`src/rtl/pc_fetch_ctrl.sv`:
```
// PC owner and single-outstanding instruction fetch with valid/ready to decode.
// Optional FETCH_PERF_EN adds saturating fetch and stall counters.
module pc_fetch_ctrl #(
  parameter logic [15:0] RESET_PC    = 16'h0000,
  parameter logic [3:0]  HALT_OPCODE = 4'hF
) (
  input  logic        clk,
  input  logic        rst_n,
  input  logic [15:0] pc_next,
  input  logic        stall,
  output logic [15:0] pc_curr,
  output logic        imem_req,
  output logic [15:0] imem_addr,
  input  logic        imem_ack,
  input  logic [15:0] imem_rdata,
  output logic        inst_valid,
  output logic [15:0] inst,
  output logic [15:0] inst_pc,
  input  logic        inst_ready,
`ifdef FETCH_PERF_EN
  output logic [15:0] perf_fetch_cnt,
  output logic [15:0] perf_stall_cnt,
`endif
  output logic        halted
);

  typedef enum logic [1:0] {
    S_IDLE,
    S_REQ,
    S_VALID,
    S_HALTED
  } state_t;

  state_t      r_state, w_state_nxt;
  logic [15:0] r_pc, w_pc_nxt;
  logic        r_req, w_req_nxt;
  logic        r_valid, w_valid_nxt;
  logic [15:0] r_inst, w_inst_nxt;
  logic [15:0] r_inst_pc, w_inst_pc_nxt;
  logic        r_halted, w_halted_nxt;
  logic        w_accept;
  logic        w_is_halt;
  logic        w_fetch_ev;
  logic        w_stall_ev;

  assign w_accept   = (r_state == S_VALID) && inst_ready && !stall;
  assign w_is_halt  = (r_inst[15:12] == HALT_OPCODE);
  assign w_fetch_ev = (r_state == S_REQ) && imem_ack;
  assign w_stall_ev = (r_state == S_VALID) && stall;

  always_comb begin
    w_state_nxt   = r_state;
    w_pc_nxt      = r_pc;
    w_req_nxt     = r_req;
    w_valid_nxt   = r_valid;
    w_inst_nxt    = r_inst;
    w_inst_pc_nxt = r_inst_pc;
    w_halted_nxt  = r_halted;
    unique case (r_state)
      S_IDLE: begin
        w_state_nxt = S_REQ;
        w_req_nxt   = 1'b1;
      end
      S_REQ: begin
        if (imem_ack) begin
          w_inst_nxt    = imem_rdata;
          w_inst_pc_nxt = r_pc;
          w_valid_nxt   = 1'b1;
          w_req_nxt     = 1'b0;
          w_state_nxt   = S_VALID;
        end
      end
      S_VALID: begin
        if (w_accept) begin
          w_valid_nxt = 1'b0;
          if (w_is_halt) begin
            w_halted_nxt = 1'b1;
            w_state_nxt  = S_HALTED;
          end else begin
            // PC is always halfword aligned
            w_pc_nxt    = {pc_next[15:1], 1'b0};
            w_req_nxt   = 1'b1;
            w_state_nxt = S_REQ;
          end
        end
      end
      S_HALTED: begin
        w_req_nxt    = 1'b0;
        w_valid_nxt  = 1'b0;
        w_halted_nxt = 1'b1;
      end
      default: w_state_nxt = S_IDLE;
    endcase
  end

  always_ff @(posedge clk) begin
    if (!rst_n) begin
      r_state   <= S_IDLE;
      r_pc      <= RESET_PC;
      r_req     <= 1'b0;
      r_valid   <= 1'b0;
      r_inst    <= 16'h0000;
      r_inst_pc <= 16'h0000;
      r_halted  <= 1'b0;
    end else begin
      r_state   <= w_state_nxt;
      r_pc      <= w_pc_nxt;
      r_req     <= w_req_nxt;
      r_valid   <= w_valid_nxt;
      r_inst    <= w_inst_nxt;
      r_inst_pc <= w_inst_pc_nxt;
      r_halted  <= w_halted_nxt;
    end
  end

`ifdef FETCH_PERF_EN
  logic [15:0] r_fetch_cnt;
  logic [15:0] r_stall_cnt;

  always_ff @(posedge clk) begin
    if (!rst_n) begin
      r_fetch_cnt <= 16'h0000;
      r_stall_cnt <= 16'h0000;
    end else begin
      if (w_fetch_ev && r_fetch_cnt != 16'hFFFF)
        r_fetch_cnt <= r_fetch_cnt + 16'd1;
      if (w_stall_ev && r_stall_cnt != 16'hFFFF)
        r_stall_cnt <= r_stall_cnt + 16'd1;
    end
  end

  assign perf_fetch_cnt = r_fetch_cnt;
  assign perf_stall_cnt = r_stall_cnt;
`else
  logic w_unused_perf;
  assign w_unused_perf = w_fetch_ev ^ w_stall_ev;
`endif

  assign pc_curr    = r_pc;
  assign imem_addr  = r_pc;
  assign imem_req   = r_req;
  assign inst_valid = r_valid;
  assign inst       = r_inst;
  assign inst_pc    = r_inst_pc;
  assign halted     = r_halted;

endmodule
```
`config.mk`:
```
export PLATFORM = ihp-sg13g2
export DESIGN_NAME = pc_fetch_ctrl
export DESIGN_NICKNAME = d
export VERILOG_FILES = /design/src/rtl/pc_fetch_ctrl.sv
export SDC_FILE = /design/constraint.sdc
export NUM_CORES = 1
export LEC_CHECK = 0
export BUFFER_PORTS_ARGS = -buffer_cell sg13g2_buf_4
export CAP_MARGIN = 30
export CORE_MARGIN = 30
export CORE_UTILIZATION = 40
export DETAILED_ROUTE_END_ITERATION = 16
export GPL_TIMING_DRIVEN = 0
export HOLD_SLACK_MARGIN = 0.06
export PLACE_DENSITY = 0.7
export SETUP_SLACK_MARGIN = 0.05
export SLEW_MARGIN = 20
export SYNTH_ARGS = -nofsm -noshare
export SYNTH_HDL_FRONTEND = slang
export SYNTH_SLANG_ARGS = --single-unit
```
`constraint.sdc`:
```
create_clock -name clk -period 1.05 [get_ports clk]
set_input_delay 0.21 -clock clk [delete_from_list [all_inputs] [get_ports clk]]
set_output_delay 0.21 -clock clk [all_outputs]
set_load 0.03 [all_outputs]
```
[After elaboration in Yosys (flattened, before gate mapping)]
Cells that the tools add are included.
Word-level totals
  flip-flop bits (word level): 51
  input port bits: 37
  output and inout port bits: 67
  word-level logic and storage cells: 43
Cells by class
  equal/unequal tests: 8
  multiplexer cells: 14
  bitwise operators: 1
  reductions and logical operators: 13
Operators with widths (number)
  $reduce_and A3 Y1: 5
  $ne A2 B2 Y1 const B: 4
  $mux W1: 7
  $mux W2: 3
  $pmux W2 S3: 1
  $reduce_bool A3 Y1: 2
  $eq A2 B2 Y1 const B: 2
  $eq A4 B4 Y1 const B: 1
  $pmux W1 S4: 1
  $pmux W1 S3: 1
  $eq A2 B1 Y1 const B: 1
  $logic_and A1 B1 Y1: 2
  $logic_not A2 Y1: 1
  $pmux W1 S2: 1
  $reduce_and A2 Y1: 1
  $reduce_bool A2 Y1: 1
  $logic_not A1 Y1: 1
  $not A1 Y1: 1

[Logic depth before layout (Yosys ltp)]
Gate-level depths: netlist (run 1).
  depth after elaboration: 5
  depth in mapped cells: 6
  gate-level depth less buffers: 3

[Worst setup path before layout (run 1)]
Ideal clock, no wire load.
  kind: reg-to-reg
  start point: register r_inst[12], in the netlist inst[12]
  end point: register r_pc[1], in the netlist imem_addr[1]
  setup time: 0.122 ns
  arrival: 1.014 ns
  data required time: 0.928 ns
  path slack: -0.086 ns
  stages on the path, launching flop included: 5
  buffers on the path: 1
  clock period less this slack: 1.136 ns
  cells stage by stage: dfrbpq_1 and4_2 nor4_2 buf_8 mux2_1
Between the ends
  cells in the longest elaborated chain, start to end: 3
Ends and longest elaborated chain
  start, declared: line 38  | logic [15:0] r_inst, w_inst_nxt;
  start signal, assigned: line 110  | r_inst <= w_inst_nxt;
  $eq A4 B4 Y1: line 47  | assign w_is_halt = (r_inst[15:12] == HALT_OPCODE);
  $not A1 Y1 (no line)
  $reduce_and A3 Y1 (no line)
  end signal, assigned: line 107  | r_pc <= w_pc_nxt;
  end, declared: line 35  | logic [15:0] r_pc, w_pc_nxt;
No other way between the ends.
A chain may end at the register's enable or synchronous reset.

[Worst setup path in the final report (run 1)]
  start point: register r_inst[14], in the netlist inst[14]
  end point: register r_pc[3], in the netlist imem_addr[3]
Same word-level chain as after synthesis.

==> key figures, run 1 <==
STA
  • Setup_tns: 0 ns
  • Least-Margin Pin Slew: 0.1958 ns
  • RSZ-0062 raised after global routing: true
  • Max_slew headroom: just over 90%
  • Skew final: 0.002734 ns
  • Fin crit share: 90.88%
  • Max-fanout violation count: 0
  • Tmin final: 0.9543 ns
  • Hold WS: roughly 0.17 ns
  • F_max: approximately 1000 MHz
  • Final setup viols: 0
  • Pins Over Slew Limit: 0
  • Final worst slack: 0.09574 ns
  • Hold Fails Final Rpt: 0

Routing
  • Routed length on Metal4: 29 microns
  • Vias: 1820
  • Average wire per standard cell: 25.82 microns
  • Final routed DRC violation total: 0
  • Number of vias per cell: 4.494
  • Antenna-violating nets left: 0
  • Wl on Metal2: approximately 5000 microns
  • DRT Wirelength: ~10000 microns
  • Metal3 WL post-DR: 5355 microns
  • Initial DRC count: 38
  • Pre-antenna DRT Iters: 4

Final layout
  • Synth-to-Final Area Change: 52.97%
  • NumNets Final: between 400 and 500
  • Share of layout cells above drive strength 1: 33.58%
  • Fin area: 0.006770 sq mm
  • Area of the multi-input gates: 0.001635 sq mm
  • Post-Route Utilization: 63.39%
  • Antenna diode count: 0
  • Total area of sequential cells: 0.002508 sq mm
  • Fill cells: 560

Power and ir drop
  • Peak supply drop: around 6.4 mV
  • Power Dens Cells: 579.6 mW/mm^2
  • Leakage power: 294.8 nW

Clocking
  • Hold-fix buffer count after cts: 0
  • H-tree Lvls: 3
  • CTS tree: built
  • Root Driver: buf_4
  • Clk pin slew, worst setup/hold paths: ~0.050 ns
  • CTS Sinks: 51
  • Max clock buf depth: 2
  • Skew-Pair Late Insertion Delay: 0.23 ns
  • Total CTS buffers: 9

Placed design
  • Post-Place Cell Area: 0.006312 sq mm
  • Routability Congestion: 0.5710
  • Pre-CTS setup slack: -0.5284 ns
  • I/O Buffers: 98
  • Final HPWL DP: 8671 microns

Synthesis
  • Seq/Total Area, Yosys: 56.46%
  • Synth cell count leaders: and2_1, dfrbpq_1, mux2_1
  • Seq cells post-synth: between 50 and 60
  • Gate Count Post-Synth: 217
  • Synth area leader: dfrbpq_1
  • Most common cell in the netlist: and2_1
  • Netlist cell types: 24
  • Yosys warnings: 1
  • Post-Syn Area per Cell: 20.39 sq um
  • Yosys top cell area share: 56.46%
  • Top cells by area, synth: dfrbpq_1, mux2_1, and2_1
  • Main synth FF type: dfrbpq_1
  • Synthesized area: ~0.0044 sq mm

GRT
  • Vias in the first global route: 2019
  • Initial antenna violation count: 0
  • Largest net degree at the start of global routing: 9
  • First-pass GRT wire length: approximately 15000 microns
  • GRT Total Usage: about 5.3%
  • GRT overflow: 0

Critical path
  • Reg2reg start: inst[14]
  • Worst Setup Start Kind: flop
  • Worst Path Arrival: between 1 and 1.5 ns
  • WS Path Type: flop to flop
  • Worst-path maximum fanout: 8
  • Worst r2r dst: imem_addr[3]
  • CP Data Required Time: between 1 and 1.5 ns
  • R2R depth: 5
  • CP Capture Type: flop
  • Flop-to-flop setup slack: about 0.096 ns

Flow run
  • Max_cap viols: 0

Floorplan
  • IO Pins: about 100
  • Tap cells: 0
  • Die height: 165.2 microns
  • Core area: approximately 0.011 sq mm
  • Die W: 165.2 microns
  • Die footprint: approximately 0.027 sq mm
  • Row Count: 27
  • Starting density of the core: roughly two fifths

Min path
  • Hold_sp: rst_n
  • Worst hold path type: input pin to flop
  • Min-Delay Path Depth: 3
  • WHS Endpoint: halted

Status
  • Status: finished, final reports clean
cell usage in the layout (no fill, tap or decap):
| cell | Yosys | layout |
|---|---|---|
| a21oi_1 | 4 | 4 |
| and2_1 | 61 | 61 |
| and3_1 | 2 | 2 |
| and4_2 | 1 | 1 |
| buf_1 | 25 | 40 |
| buf_16 | 0 | 3 |
| buf_2 | 4 | 4 |
| buf_4 | 1 | 109 |
| buf_8 | 1 | 6 |
| dfrbpq_1 | 51 | 46 |
| dfrbpq_2 | 0 | 5 |
| inv_1 | 4 | 9 |
| mux2_1 | 40 | 40 |
| mux2_2 | 6 | 6 |
| nand2_1 | 1 | 1 |
| nand2b_2 | 1 | 1 |
| nand3_1 | 1 | 1 |
| nand3b_1 | 2 | 2 |
| nor2_1 | 1 | 1 |
| nor2b_1 | 1 | 1 |
| nor3_1 | 2 | 2 |
| nor4_2 | 1 | 1 |
| o21ai_1 | 4 | 4 |
| or2_1 | 1 | 1 |
| tiehi | 1 | 51 |
| tielo | 1 | 3 |
report_power, final:
group	total, mW	internal (mW)	switching, mW
clock network	0.743	0.330	0.413
registers	2.71	2.69	0.0211
logic	0.473	0.274	0.199
metal layers:
metal	GRT usage, %	share of wire, %	vias to the layer above
Metal5	0	0	-
Metal4	0	0.28	0
Metal2	11.77	49	755
Metal1	-	-	1059
Metal3	9.593	51	6
per-stage QoR:
step	std cells	power, mW
5_1_grt	405	4.068
3_5_place_dp	378	3.156
6_report	405	3.924
2_1_floorplan	269	2.972
4_1_cts	401	3.941
3_3_place_gp	367	3.141
cell families after synthesis:
group / share of synthesized area [%]
AND/OR/NAND/NOR: 16.20
flip-flops: 56.46
multiplexers: 19.11
buffers and inverters: 6.273
AO/OA/AOI/OAI: 1.640
other: 0.3280
worst max-delay path by stage:
stage	startpoint	endpoint	slack, ns	cells after the start
floorplan	stall	imem_addr[1]	-0.03	4
global placement	stall	imem_addr[9]	-0.26	5
detailed placement	stall	imem_addr[3]	-0.53	6
CTS	r_state[0]	inst_pc[10]	0.06	7
global route	inst[15]	imem_addr[3]	0.03	5
finish	inst[14]	imem_addr[3]	0.1	5
state kept, by name (all words and copies together), names as in the netlist:
register	count
inst	16
imem_addr	15
inst_pc	15
r_state	2
halted	1
imem_req	1
inst_valid	1
area by class of cell:
class                   count  area share, %
plain buffers              31          4.637
clock buffers               9          1.930
clock inverters             5         0.4020
inverters                   4         0.3216
multi-input cells         129          24.15
flip-flops and latches     51          37.04
tie cells                  54          5.789
repair buffers            122          25.73
critical path, stage by stage, from the launching register on:
cell	delay [ns]
dfrbpq_2	0.20
and4_2	0.11
nor4_2	0.16
buf_8	0.13
buf_8	0.08
mux2_1	0.16
what timing repair did:
item                       4_1_cts  5_1_grt
cloned                           0        0
setup endpoints to repair       39       43
gates resized for setup         20        5
pin swaps                        2        0
setup buffers                   10        4
Power figures use the tool's default switching activity.
==> run 2, diff against run 1 <==
- CELL_PAD_IN_SITES_DETAIL_PLACEMENT: not set -> 1
- CELL_PAD_IN_SITES_GLOBAL_PLACEMENT: not set -> 1
- CORE_UTILIZATION: 40 -> 36
- GPL_TIMING_DRIVEN: 0 -> not set
- PLACE_DENSITY: 0.7 -> not set
- PLACE_DENSITY_LB_ADDON: not set -> 0.1
==> key figures, run 2 (synthesis gave the netlist of run 1 again) <==
Final layout
  • Antenna diode count: 0 (unchanged)
  • NumNets Final: 414 (-5.7%)
  • Share of layout cells above drive strength 1: 34.55% (+0.97 points)
  • Fill cells: 796 (+42%)
  • Commonest non-fill, non-tap cell in the layout: buf_4
  • Fin area: 0.006539 sq mm (-3.4%)
  • Final cell count without fillers: 382 (-5.7%)
  • Most frequent cells in the layout: buf_4, and2_1, tiehi, dfrbpq_1, mux2_1
  • Max FFs per register: 16 (unchanged)
  • Synth-to-Final Area Change: 47.77%

Clocking
  • Hold-fix buffer count after cts: 0 (unchanged)
  • Max clock buf depth: 2 (unchanged)
  • H-tree Lvls: 3 (unchanged)
  • Clk pin slew, worst setup/hold paths: 0.05 ns (about the same)
  • Skew-Pair Late Insertion Delay: 0.24 ns (about the same)
  • Post_cts resized: 0 (-100%)
  • Postcts setup bufs: 0 (-10)
  • Root Driver: buf_4
  • Total CTS buffers: 9 (unchanged)
  • CTS Sinks: 51 (unchanged)
  • CTS tree: built

Critical path
  • Reg2reg start: inst[12]
  • Worst-path maximum fanout: 8 (unchanged)
  • R2R depth: 5 (unchanged)
  • CP Capture Type: flop
  • Worst Path Arrival: 1.08 ns (about the same)
  • Worst Setup Start Kind: flop
  • WS Path Type: flop to flop
  • Flop-to-flop setup slack: 0.09 ns (about the same)
  • Worst r2r dst: imem_addr[4]
  • CP Data Required Time: 1.18 ns (about the same)

Status
  • Status: finished, final reports clean

Routing
  • Metal3 WL post-DR: 4276 microns (-20%)
  • Initial DRC count: 43 (+13%)
  • Vias: 1739 (-4.5%)
  • Average wire per standard cell: 27.34 microns (+5.9%)
  • Number of vias per cell: 4.552 (+1.3%)
  • DRT Wirelength: 10440 microns (-0.15%)
  • Final routed DRC violation total: 0 (unchanged)
  • Antenna-violating nets left: 0 (unchanged)
  • Wl on Metal2: 6117 microns (+21%)
  • Routed length on Metal4: 49 microns (+69%)
  • Pre-antenna DRT Iters: 4 (unchanged)

Power and ir drop
  • Reg power frac: 68.7% (-0.3 points)
  • Power Dens Cells: 602.3 mW/mm^2 (+3.9%)
  • Leakage power: 363.7 nW (+23%)
  • Gate power share: 10.9% (-1.2 points)
  • Peak supply drop: 5.203 mV (-19%)
  • Internal power: 3.276 mW (-0.43%)
  • Switch share: 16.80% (+0.67 points)
  • Clk pwr share: 20.4% (+1.5 points)
  • P_sw: 661.7 uW (+4.5%)

Min path
  • Hold_sp: inst_ready
  • Worst hold path type: input pin to flop
  • WHS Endpoint: halted
  • Min-Delay Path Depth: 3 (unchanged)

Placed design
  • Placed cells: 362 (-4.2%)
  • Routability Congestion: 0.5230 (-8.4%)
  • Final HPWL DP: 8848 microns (+2.0%)
  • I/O Buffers: 99 (+1.0%)
  • Post-Place Cell Area: 0.006321 sq mm (+0.14%)

STA
  • Hold Fails Final Rpt: 0 (unchanged)
  • Hold WS: 0.1621 ns (-0.01219 ns)
  • Skew final: 0.004884 ns (+0.002149 ns)
  • Max-fanout violation count: 0 (unchanged)
  • Tmin final: 0.9567 ns (+0.002464 ns)
  • Setup_tns: 0 ns (unchanged)
  • RSZ-0062 raised after global routing: false
  • Final setup viols: 0 (unchanged)
  • F_max: 1045 MHz (-0.26%)
  • Least-Margin Pin Slew: 0.1507 ns (-0.04512 ns)
  • Fin crit share: 91.12% (+0.23 points)
  • Pins Over Slew Limit: 0 (unchanged)
  • Max_slew headroom: 93.99% (+1.8 points)

GRT
  • GRT overflow: 0 (unchanged)
  • First-pass GRT wire length: 15140 microns (+0.24%)
  • Initial antenna violation count: 0 (unchanged)
  • GRT Total Usage: 4.925% (-0.37 points)
  • Largest net degree at the start of global routing: 9 (unchanged)
  • Vias in the first global route: 1983 (-1.8%)

Floorplan
  • Row Count: 29 (+7.4%)
  • Starting density of the core: 36.57% (-4.9 points)
  • Die footprint: 0.02920 sq mm (+7.0%)
  • Tap cells: 0 (unchanged)
  • Core area: 0.01210 sq mm (+13%)
  • IO Pins: 104 (unchanged)
  • Die W: 170.9 microns (+3.4%)
  • Die height: 170.9 microns (+3.4%)

Flow run
  • Max_cap viols: 0 (unchanged)
[run 2: cell count changes in the layout (fill, tap and decap cells not counted), sizes merged]
cell / delta
buf: -23
[run 2: final cells by class]
class	instances	area (sq um)	share of cell area [%]
Sequential cell	51	2506	38.32
Timing Repair Buffer	128	1813	27.72
Multi-Input combinational cell	129	1635	25.00
Tie cell	54	391.9	5.993
Clock buffer	11	145.2	2.220
Clock inverter	5	27.22	0.4162
Inverter	4	21.77	0.3330
[run 2: power by group through the flow]
stage / Combinational [mW] / Clock [mW] / Sequential [mW]
after global placement: 0.425 / 0 / 2.74
after global routing: 0.466 / 0.907 / 2.70
after detailed placement: 0.431 / 0 / 2.75
after CTS: 0.433 / 0.837 / 2.71
final: 0.430 / 0.802 / 2.71
after floorplan: 0.191 / 0 / 2.78
[run 2: layer usage]
layer | global-route usage, % | part of all wire [%]
Metal2 | 13.21 | 59
Metal3 | 7.170 | 41
Metal4 | 0 | 0.47
Metal5 | 0 | 0
[run 2: worst max-delay path by stage]
| stage | start | to | slack (ns) |
|---|---|---|---|
| after floorplan | stall | imem_addr[1] | -0.03 |
| after global placement | stall | imem_addr[4] | -0.02 |
| after detailed placement | stall | imem_addr[4] | -0.01 |
| after CTS | inst[12] | imem_addr[4] | 0.06 |
| after global routing | inst[14] | imem_addr[4] | 0.05 |
| final | inst[12] | imem_addr[4] | 0.09 |
[run 2: worst max-delay path: stages, from the launching register on]
cell	delay, ns
dfrbpq_2	0.20
and4_2	0.13
nor4_2	0.13
buf_8	0.13
buf_16	0.08
mux2_2	0.17
[run 2: metrics by stage]
| stage | power [mW] | setup WS, ns | util (%) |
|---|---|---|---|
| final | 3.938 | 0.09327 | 54.03 |
| after global routing | 4.077 | 0.05171 | 54.03 |
| after CTS | 3.976 | 0.06285 | 53.66 |
| after detailed placement | 3.177 | -0.01122 | 52.23 |
| after global placement | 3.169 | -0.01885 | 52.23 |
| after floorplan | 2.972 | -0.03177 | - |
